$ cat src/rtl/led7_scan.sv
// led7_scan: multiplexed 4-digit 7-segment display driver.
//
// Each digit gets a slot of BLANK dead-time cycles (all outputs off) followed
// by DWELL cycles with the digit driven. A new value is offered through a
// valid/ready handshake into a one-deep pending register. It is promoted to
// the active value only at the end of a frame, so a frame never mixes two
// values.
//
// Ports:
//   i_w_clk    - clock, rising edge
//   i_w_reset  - asynchronous active-high reset
//   i_w_value  - four BCD nibbles, [3:0] is digit 0
//   i_w_valid  - i_w_value is offered for load
//   o_w_ready  - a value can be accepted (pending register empty)
//   i_w_lzb    - leading-zero blanking enable
//   o_w_seg    - active-high segments, bit0=a .. bit6=g
//   o_w_an     - active-high one-hot digit enable
//   o_w_digit  - index of the digit currently being scanned
module led7_scan #(
    parameter int unsigned DWELL = 8,
    parameter int unsigned BLANK = 2
) (
    input  logic        i_w_clk,
    input  logic        i_w_reset,
    input  logic [15:0] i_w_value,
    input  logic        i_w_valid,
    output logic        o_w_ready,
    input  logic        i_w_lzb,
    output logic [6:0]  o_w_seg,
    output logic [3:0]  o_w_an,
    output logic [1:0]  o_w_digit
);

    localparam int unsigned MaxLen = (DWELL > BLANK) ? DWELL : BLANK;
    localparam int unsigned CntW   = $clog2(MaxLen + 1);
    localparam logic [CntW-1:0] BlankLast = CntW'(BLANK - 1);
    localparam logic [CntW-1:0] DwellLast = CntW'(DWELL - 1);

    typedef enum logic [0:0] {StBlank, StShow} state_e;

    state_e          state_q, state_d;
    logic [1:0]      digit_q, digit_d;
    logic [CntW-1:0] cnt_q, cnt_d;
    logic [15:0]     active_q, active_d;
    logic [15:0]     pending_q, pending_d;
    logic            pend_full_q, pend_full_d;

    logic show_last;
    logic frame_end;
    logic xfer;

    assign o_w_ready = ~pend_full_q;
    assign o_w_digit = digit_q;
    assign xfer      = i_w_valid & ~pend_full_q;
    assign show_last = (state_q == StShow) && (cnt_q == DwellLast);
    assign frame_end = show_last && (digit_q == 2'd3);

    always_ff @(posedge i_w_clk or posedge i_w_reset) begin
        if (i_w_reset) begin
            state_q     <= StBlank;
            digit_q     <= 2'd0;
            cnt_q       <= '0;
            active_q    <= 16'h0000;
            pending_q   <= 16'h0000;
            pend_full_q <= 1'b0;
        end else begin
            state_q     <= state_d;
            digit_q     <= digit_d;
            cnt_q       <= cnt_d;
            active_q    <= active_d;
            pending_q   <= pending_d;
            pend_full_q <= pend_full_d;
        end
    end

    // Scan sequencing and value promotion.
    always_comb begin
        state_d     = state_q;
        digit_d     = digit_q;
        cnt_d       = cnt_q;
        active_d    = active_q;
        pending_d   = pending_q;
        pend_full_d = pend_full_q;

        unique case (state_q)
            StBlank: begin
                if (cnt_q == BlankLast) begin
                    state_d = StShow;
                    cnt_d   = '0;
                end else begin
                    cnt_d = cnt_q + CntW'(1);
                end
            end
            StShow: begin
                if (show_last) begin
                    state_d = StBlank;
                    cnt_d   = '0;
                    digit_d = digit_q + 2'd1;
                end else begin
                    cnt_d = cnt_q + CntW'(1);
                end
            end
            default: begin
                state_d = StBlank;
                cnt_d   = '0;
            end
        endcase

        if (frame_end) begin
            if (pend_full_q) begin
                active_d    = pending_q;
                pend_full_d = 1'b0;
            end else if (xfer) begin
                // Empty pending at the boundary: skip the pending stage.
                active_d = i_w_value;
            end
        end else if (xfer) begin
            pending_d   = i_w_value;
            pend_full_d = 1'b1;
        end
    end

    logic [3:0] nibble;
    logic       suppress;

    always_comb begin
        nibble   = active_q[3:0];
        suppress = 1'b0;
        case (digit_q)
            2'd0: nibble = active_q[3:0];
            2'd1: begin
                nibble   = active_q[7:4];
                suppress = i_w_lzb && (active_q[15:4] == 12'h000);
            end
            2'd2: begin
                nibble   = active_q[11:8];
                suppress = i_w_lzb && (active_q[15:8] == 8'h00);
            end
            default: begin
                nibble   = active_q[15:12];
                suppress = i_w_lzb && (active_q[15:12] == 4'h0);
            end
        endcase
    end

    always_comb begin
        o_w_an  = 4'b0000;
        o_w_seg = 7'b0000000;
        if ((state_q == StShow) && !suppress) begin
            o_w_an = 4'b0001 << digit_q;
            case (nibble)
                4'd0:    o_w_seg = 7'b0111111;
                4'd1:    o_w_seg = 7'b0000110;
                4'd2:    o_w_seg = 7'b1011011;
                4'd3:    o_w_seg = 7'b1001111;
                4'd4:    o_w_seg = 7'b1100110;
                4'd5:    o_w_seg = 7'b1101101;
                4'd6:    o_w_seg = 7'b1111101;
                4'd7:    o_w_seg = 7'b0000111;
                4'd8:    o_w_seg = 7'b1111111;
                4'd9:    o_w_seg = 7'b1100111;
                default: o_w_seg = 7'b1111111;
            endcase
        end
    end

endmodule

$ cat config.mk
export PLATFORM = asap7
export DESIGN_NAME = led7_scan
export DESIGN_NICKNAME = d
export VERILOG_FILES = /design/src/rtl/led7_scan.sv
export SDC_FILE = /design/constraint.sdc
export NUM_CORES = 1
export LEC_CHECK = 0
export BUFFER_PORTS_ARGS = -buffer_cell BUFx2_ASAP7_75t_R
export CAP_MARGIN = 10
export CORE_MARGIN = 2
export CORE_UTILIZATION = 60
export CORNER = BC
export CTS_CLUSTER_SIZE = 40
export DETAILED_ROUTE_END_ITERATION = 8
export GPL_TIMING_DRIVEN = 0
export PLACE_DENSITY = 0.84
export RECOVER_POWER = 50
export SYNTH_ARGS = -nofsm -noshare
export SYNTH_HDL_FRONTEND = slang
export SYNTH_SLANG_ARGS = --single-unit
$ cat constraint.sdc
# times in ps, capacitances in fF
create_clock -name i_w_clk -period 390 [get_ports i_w_clk]
set_clock_uncertainty 20 [all_clocks]
set_input_delay 39 -clock i_w_clk [delete_from_list [all_inputs] [get_ports i_w_clk]]
set_output_delay 39 -clock i_w_clk [all_outputs]
set_load 2 [all_outputs]
==> metrics.log, run 1 <==
INFO  metric worstSetupPathType = reg2out
INFO  metric post-synth-top-area-fraction = 46.66%
INFO  metric list_of_cells_traversed_by_the_critical_path = BUFx3, BUFx3, NAND2x1, OA211x2, AO21x1, OR4x1, OA211x2, BUFx2
INFO  metric die_area = 129.0 µm²
INFO  metric post_layout_nonfiller_instances = 381
INFO  metric num_cts_buffers = 5
INFO  metric syn_area_per_cell = 0.1419 µm²
INFO  metric timing_worst_slew_pin_value = 239.2 ps
INFO  metric final_hold_viol_count = 0
INFO  metric slew_headroom = 25.25%
INFO  metric fmax = 3112 MHz
INFO  metric fillers = 256
INFO  metric netSwitchingPower = 101.2 µW
INFO  metric critical_path.slowest_cell = DFFASRHQNx1_ASAP7_75t_R
INFO  metric die_x = 11.36 µm
INFO  metric overflow = 0
INFO  metric route.detailed.drc = 0
INFO  metric worst_skew_pair.late_latency = 40 ps
INFO  metric grt_total_usage = 6.107%
INFO  metric fraction_of_registers_with_async_set_reset = 100.0%
INFO  metric initialDrtViolationCount = 145
INFO  metric area_growth = 24.00%
INFO  metric path_max_fanout = 10
INFO  metric wire_length_of_the_first_global_routing_pass = 1019 µm
INFO  metric pre_cts_slack = 117.5 ps
INFO  metric setup_tns = 0 ps
INFO  metric comb_power_share = 23.1%
INFO  metric dp.final_hpwl = 473.9 µm
INFO  metric design.core.area = 51.18 µm²
INFO  metric powerDensity = 8203 nW/µm²
INFO  metric rsz0062_at_grt = false
INFO  metric power_frac_seq = 50.8%
INFO  metric cp.arrival = 262 ps
INFO  metric timing.hold.worst.class = in2reg
INFO  metric timing.final.max_slew_violations = 0
INFO  metric avgRoutedWirePerCell = 1.654 µm
INFO  metric gp_congestion = 0.5712
INFO  metric hold_path_depth = 3
INFO  metric yosysSeqAreaShare = 46.66%
INFO  metric cellInternalPower = 229.4 µW
INFO  metric port_buffers = 33
INFO  metric drt_first_pass_iters = 4
INFO  metric ir_drop = 0.001849 V
INFO  metric antennaDiodeCount = 0
INFO  metric holdWs = 3.074 ps
INFO  metric max-clock-path-buffers = 2
INFO  metric cts_tree = done
INFO  metric netlist_area = 32.50 µm²
INFO  metric most_frequent_cell_after_synthesis = DFFASRHQNx1_ASAP7_75t_R
INFO  metric root_buffer = BUFx2_ASAP7_75t_R
INFO  metric rr_worst_depth = 6
INFO  metric timing.final.setup_violations = 0
INFO  metric netSwitchingFraction = 30.60%
INFO  metric start_kind = flip-flop
INFO  metric min_period_over_period = 82.40%
INFO  metric io_pins = 34
INFO  metric drt-vias-per-instance = 6.388
INFO  metric yosys.cell_types.count = 26
INFO  metric m3RoutedLength = 299 µm
INFO  metric status = finished clean
INFO  metric fin_crit = 321.4 ps
INFO  metric start_util = 63.50%
INFO  metric vias = 2434
INFO  metric dp.cells = 353
INFO  metric worst_path_largest_cell_delay = 43 ps
INFO  metric worst-endpoint-required = 331 ps
INFO  metric postCtsSetupBuffers = 0
INFO  metric final_util = 78.75%
INFO  metric number_of_flip_flops_and_latches_in_the_synthesized_netlist = 40
INFO  metric post_route_m2_wirelength = 220 µm
INFO  metric synth_commonest_cells = DFFASRHQNx1_ASAP7_75t_R (40), NAND2x1_ASAP7_75t_R (38), INVx1_ASAP7_75t_R (25), OA211x2_ASAP7_75t_R (25), OA21x2_ASAP7_75t_R (22)
INFO  metric postSynth.topFlopCell = DFFASRHQNx1_ASAP7_75t_R
INFO  metric grt_start_max_net_pins = 41
INFO  metric cts-htree-levels = 2
INFO  metric grt_pass1_vias = 2187
INFO  metric yosys_warnings = 1
INFO  metric count_of_max_cap_constraint_violations = 0
INFO  metric drt_wl_total = 630 µm
INFO  metric p_clk_share = 26.1%
INFO  metric wl_m4 = 78 µm
INFO  metric core.rowCount = 26
INFO  metric yosys-top-cells-area = DFFASRHQNx1_ASAP7_75t_R (47%), NAND2x1_ASAP7_75t_R (10%), OA211x2_ASAP7_75t_R (9.0%)
INFO  metric clk_sink_count = 40
INFO  metric die_span_in_y = 11.36 µm
INFO  metric syn_inst = 229
INFO  metric drive_above_1_share = 43.47%
INFO  metric setup_slack = 68.65 ps
INFO  metric nNetsFinal = 348
INFO  metric clock_pin_slew_worst_setup_and_hold_paths = 28 ps
INFO  metric number_of_nets_with_antenna_violations_after_routing = 0
INFO  metric worst_setup_path_end_kind = output pin
INFO  metric synth_top_cell_by_area = DFFASRHQNx1_ASAP7_75t_R
INFO  metric static_leakage_power = 22.93 nW
## final cells by class
cell class / count / area (µm²) / share of cell area [%]
tie: 40 / 1.750 / 4.342
clock buffer: 6 / 0.5395 / 1.339
tap: 52 / 1.516 / 3.763
buffer: 11 / 0.9185 / 2.279
timing repair buffer: 53 / 3.864 / 9.588
clock inverter: 2 / 0.1750 / 0.4342
sequential: 40 / 15.16 / 37.63
inverter: 26 / 1.152 / 2.858
multi-input combinational: 151 / 15.22 / 37.77
## worst paths after layout
| kind | start | to | slack, ps |
|---|---|---|---|
| min reg2reg | active_q[8]$_DFFE_PP0P_ | active_q[8]$_DFFE_PP0P_ | 23 |
| max reg2reg | cnt_q[1]$_DFF_PP0_ | active_q[5]$_DFFE_PP0P_ | 123 |
| min in group asynchronous | i_w_reset | cnt_q[0]$_DFF_PP0_ | 36 |
| max in group asynchronous | i_w_reset | pending_q[0]$_DFFE_PP0P_ | 276 |
| max | o_w_digit[1]$_DFFE_PP0P_ | o_w_seg[6] | 69 |
| min | i_w_value[12] | pending_q[12]$_DFFE_PP0P_ | 3 |
## logic make-up (layout without fill, tap and decap cells)
group	count (synthesis)	after routing	share of synthesized area, %
xor+xnor	4	4	1.974
buf+inv	37	98	6.371
flops	40	40	46.66
fa+ha+maj	1	1	0.4038
other cells	1	40	0.1346
compound gates	75	75	24.63
simple gates	71	71	19.83
## what timing repair did
action | 4_1_cts | 5_1_grt
gates resized for setup | 0 | 0
hold buffers | 17 | 3
hold endpoints to repair | 17 | 3
## placed cells by master, fill, tap and decap left out, drive strengths merged
cell / n
NOR2: 4
AND3: 5
OR3: 6
AO21: 19
NAND3: 1
BUF: 70
OR2: 6
XNOR2: 4
OA211: 25
NAND2: 38
AND4: 3
TIEHI: 40
AOI21: 5
AND2: 3
OR4: 2
OA21: 22
AND5: 1
DFFASRHQN: 40
INV: 28
OAI21: 4
OR5: 2
MAJ: 1
## power groups by stage
stage | clock, mW | combinational (mW) | sequential [mW]
CTS | 0.0872 | 0.0754 | 0.168
floorplan | 0 | 0.0586 | 0.170
global route | 0.0916 | 0.0802 | 0.169
finish | 0.0861 | 0.0765 | 0.168
detailed placement | 0 | 0.0716 | 0.172
global placement | 0 | 0.0705 | 0.171
## through the flow
step	power, mW	instance area, µm²
2_1_floorplan	0.2286	34.20
6_report	0.3306	40.30
4_1_cts	0.3306	40.08
3_3_place_gp	0.2420	38.13
5_1_grt	0.3410	40.30
3_5_place_dp	0.2435	38.13
## worst max-delay path, delay by kind of cell, from the launching register on
kind / cells / cell delay, ps
AOI/OAI and AO/OA: 3 / 78
buffers and inverters: 3 / 61
DFF: 1 / 43
and+or+nand+nor: 2 / 37
## routing by layer
metal  GRT usage [%]  vias to the layer above  part of all wire, %
M7                 0                        -                    0
M6                 0                        0                    0
M5             2.216                        0                  4.8
M4             2.346                       20                   12
M3             11.72                      170                   47
M2             13.61                     1306                   35
M1                 -                      938                    -
## sequential cells by signal (all words and copies together), names as in the netlist
signal       flops
cnt_q            4
pend_full_q      1
o_w_digit        2
pending_q       16
state_q          1
active_q        16
Power figures use the tool's default switching activity.
==> inputs of run 2 (changes only) <==
--- a/config.mk
+++ b/config.mk
@@ -8,12 +8,12 @@
 export BUFFER_PORTS_ARGS = -buffer_cell BUFx2_ASAP7_75t_R
 export CAP_MARGIN = 10
 export CORE_MARGIN = 2
-export CORE_UTILIZATION = 60
+export CORE_UTILIZATION = 52
 export CORNER = BC
 export CTS_CLUSTER_SIZE = 40
 export DETAILED_ROUTE_END_ITERATION = 8
 export GPL_TIMING_DRIVEN = 0
-export PLACE_DENSITY = 0.84
+export PLACE_DENSITY = 0.77
 export RECOVER_POWER = 50
 export SYNTH_ARGS = -nofsm -noshare
 export SYNTH_HDL_FRONTEND = slang
==> constraint.sdc (replaced) <==
# times in ps, capacitances in fF
create_clock -name i_w_clk -period 290 [get_ports i_w_clk]
set_clock_uncertainty 20 [all_clocks]
set_input_delay 29 -clock i_w_clk [delete_from_list [all_inputs] [get_ports i_w_clk]]
set_output_delay 29 -clock i_w_clk [all_outputs]
set_load 2 [all_outputs]
==> metrics.log, run 2 (same netlist as run 1, synthesis figures left out) <==
INFO  metric wl_m4 = 62 µm (was 78 µm)
INFO  metric p_clk_share = 26.3% (was 26.1%)
INFO  metric antennaDiodeCount = 0 (unchanged)
INFO  metric rsz0062_at_grt = true (was false)
INFO  metric worstSetupPathType = reg2out (unchanged)
INFO  metric die_span_in_y = 11.91 µm (was 11.36 µm)
INFO  metric avgRoutedWirePerCell = 1.631 µm (was 1.654 µm)
INFO  metric io_pins = 34 (unchanged)
INFO  metric clock_pin_slew_worst_setup_and_hold_paths = 27 ps (was 28 ps)
INFO  metric r2r_setup_slack = 23 ps (was 123 ps)
INFO  metric num_cts_buffers = 5 (unchanged)
INFO  metric timing.final.max_slew_violations = 0 (unchanged)
INFO  metric wire_length_of_the_first_global_routing_pass = 1083 µm (was 1019 µm)
INFO  metric registers_with_the_highest_flip_flop_counts = active_q: 16 flops, pending_q: 16 flops, cnt_q: 4 flops (unchanged)
INFO  metric route.detailed.drc = 0 (unchanged)
INFO  metric drive_above_1_share = 48.15% (was 43.47%)
INFO  metric drt_first_pass_iters = 3 (was 4)
INFO  metric design.core.area = 59.19 µm² (was 51.18 µm²)
INFO  metric nNetsFinal = 370 (was 348)
INFO  metric fmax = 3425 MHz
INFO  metric drt_wl_total = 664 µm (was 630 µm)
INFO  metric min_period_over_period = 100.7%
INFO  metric netSwitchingPower = 133.9 µW (was 101.2 µW)
INFO  metric rr_worst_depth = 6 (unchanged)
INFO  metric powerDensity = 10720 nW/µm² (was 8203 nW/µm²)
INFO  metric reg2reg_to = active_q[5]$_DFFE_PP0P_ (unchanged)
INFO  metric dp.final_hpwl = 470.8 µm (was 473.9 µm)
INFO  metric cts_tree = done (unchanged)
INFO  metric list_of_cells_traversed_by_the_critical_path = BUFx6f, BUFx6f, NAND2x1, OA211x2, OR2x2, OR3x1, OA211x2, BUFx3 (was BUFx3, BUFx3, NAND2x1, OA211x2, AO21x1, OR4x1, OA211x2, BUFx2)
INFO  metric fin_crit = 292.0 ps
INFO  metric die_x = 11.91 µm (was 11.36 µm)
INFO  metric worst_path_largest_cell_delay = 49 ps (was 43 ps)
INFO  metric slew_headroom = 64.51% (was 25.25%)
INFO  metric worst_setup_path_end_kind = output pin (unchanged)
INFO  metric dp.cells = 357 (was 353)
INFO  metric mostFrequentLayoutCells = BUFx2_ASAP7_75t_R (76), DFFASRHQNx1_ASAP7_75t_R (40), TIEHIx1_ASAP7_75t_R (40) (was BUFx2_ASAP7_75t_R (63), DFFASRHQNx1_ASAP7_75t_R (40), TIEHIx1_ASAP7_75t_R (40))
INFO  metric final_util = 72.22% (was 78.75%)
INFO  metric area_growth = 31.54% (was 24.00%)
INFO  metric ir_drop = 0.002737 V (was 0.001849 V)
INFO  metric cellInternalPower = 324.5 µW (was 229.4 µW)
INFO  metric m3RoutedLength = 331 µm (was 299 µm)
INFO  metric start_kind = flip-flop (unchanged)
INFO  metric initialDrtViolationCount = 95 (was 145)
INFO  metric die_area = 141.7 µm² (was 129.0 µm²)
INFO  metric root_buffer = BUFx2_ASAP7_75t_R (unchanged)
INFO  metric post_route_m2_wirelength = 246 µm (was 220 µm)
INFO  metric power_frac_seq = 49.1% (was 50.8%)
INFO  metric timing_worst_slew_pin_value = 113.6 ps (was 239.2 ps)
INFO  metric cp.arrival = 243 ps (was 262 ps)
INFO  metric worst_setup_path_start = o_w_digit[1]$_DFFE_PP0P_ (unchanged)
INFO  metric path_max_fanout = 3 (was 10)
INFO  metric start_util = 54.90% (was 63.50%)
INFO  metric worst_skew_pair.late_latency = 39 ps (was 40 ps)
INFO  metric final_hold_viol_count = 0 (unchanged)
INFO  metric clk_sink_count = 40 (unchanged)
INFO  metric reg2reg_from = cnt_q[1]$_DFF_PP0_ (unchanged)
INFO  metric post_layout_nonfiller_instances = 407 (was 381)
INFO  metric grt_pass1_vias = 2292 (was 2187)
INFO  metric timing.final.setup_violations = 2 (was 0)
INFO  metric number_of_nets_with_antenna_violations_after_routing = 0 (unchanged)
INFO  metric layout_commonest_cell = BUFx2_ASAP7_75t_R (unchanged)
INFO  metric critPathCapture = o_w_seg[4] (was o_w_seg[6])
INFO  metric vias = 2499 (was 2434)
INFO  metric cts-htree-levels = 2 (unchanged)
INFO  metric status = complete, but fails checks (was finished clean)
INFO  metric gp_congestion = 0.5517 (was 0.5712)
INFO  metric drt-vias-per-instance = 6.140 (was 6.388)
INFO  metric design_power_total = 458.4 µW (was 330.6 µW)
INFO  metric failed_checks = setup timing
INFO  metric count_of_max_cap_constraint_violations = 0 (unchanged)
INFO  metric timing.hold.worst.class = in2async (was in2reg)
INFO  metric overflow = 0 (unchanged)
INFO  metric port_buffers = 33 (unchanged)
INFO  metric setup_slack = -1.976 ps (was 68.65 ps)
INFO  metric netSwitchingFraction = 29.21% (was 30.60%)
INFO  metric core.rowCount = 28 (was 26)
INFO  metric grt_total_usage = 5.852% (was 6.107%)
INFO  metric pre_cts_slack = 28.08 ps (was 117.5 ps)
INFO  metric worst-endpoint-required = 241 ps (was 331 ps)
INFO  metric grt_start_max_net_pins = 41 (unchanged)
INFO  metric setup_tns = -2.385 ps (was 0 ps)
INFO  metric critical_path.slowest_cell = DFFASRHQNx1_ASAP7_75t_R (unchanged)
INFO  metric comb_power_share = 24.6% (was 23.1%)
INFO  metric max-clock-path-buffers = 2 (unchanged)
INFO  metric static_leakage_power = 25.83 nW (was 22.93 nW)
[run 2: metal layers]
layer	track usage (%)	part of all wire, %	vias up
M6	0	0	0
M4	1.953	9.3	21
M1	-	-	982
M2	12.71	37	1361
M5	1.682	3.6	0
M7	0	0	-
M3	12.05	50	135
[run 2: cell type report]
cell class | count | area, µm²
clock inverter | 1 | 0.07290
inverter | 26 | 1.152
tap | 56 | 1.633
multi-input combinational | 151 | 15.37
timing repair buffer | 75 | 5.788
buffer | 11 | 1.152
fill | 314 | 16.45
sequential | 40 | 15.16
tie | 40 | 1.750
clock buffer | 7 | 0.6707
[run 2: through the flow]
stage          hold WS (ps)  cell area, µm²
2_1_floorplan         13.47           34.20
3_3_place_gp          22.65           38.24
3_5_place_dp          22.96           38.24
4_1_cts               4.856           42.30
5_1_grt               4.024           42.75
6_report              4.602           42.75
[run 2: worst min path at each step]
stage | start | end | cells past startpoint
finish | i_w_reset | cnt_q[1]$_DFF_PP0_ | 3
global route | i_w_value[4] | pending_q[4]$_DFFE_PP0P_ | 4
CTS | i_w_value[6] | pending_q[6]$_DFFE_PP0P_ | 4
detailed placement | active_q[8]$_DFFE_PP0P_ | active_q[8]$_DFFE_PP0P_ | 1
global placement | active_q[8]$_DFFE_PP0P_ | active_q[8]$_DFFE_PP0P_ | 1
floorplan | i_w_valid | pend_full_q$_DFFE_PP0P_ | 1
[run 2: power by group through the flow]
| stage | clock network [mW] | registers, mW | logic, mW |
|---|---|---|---|
| floorplan | 0 | 0.229 | 0.0788 |
| global placement | 0 | 0.231 | 0.0953 |
| detailed placement | 0 | 0.231 | 0.0965 |
| CTS | 0.122 | 0.226 | 0.109 |
| global route | 0.130 | 0.227 | 0.119 |
| finish | 0.121 | 0.225 | 0.113 |
[run 2: timing repair]
item	in CTS	in global routing
hold endpoints to repair	22	18
hold buffers	34	1
resized for setup	9	7
setup buffers	4	1
cloned	1	0
endpoints found under the setup margin	5	5
pin swaps	2	4
[run 2: critical path: cells and delay by family (launching register included)]
kind	cells	cell delay, ps
AO/OA/AOI/OAI	2	59
buffers and inverters	3	44
AND/OR/NAND/NOR	3	49
flip-flops	1	49
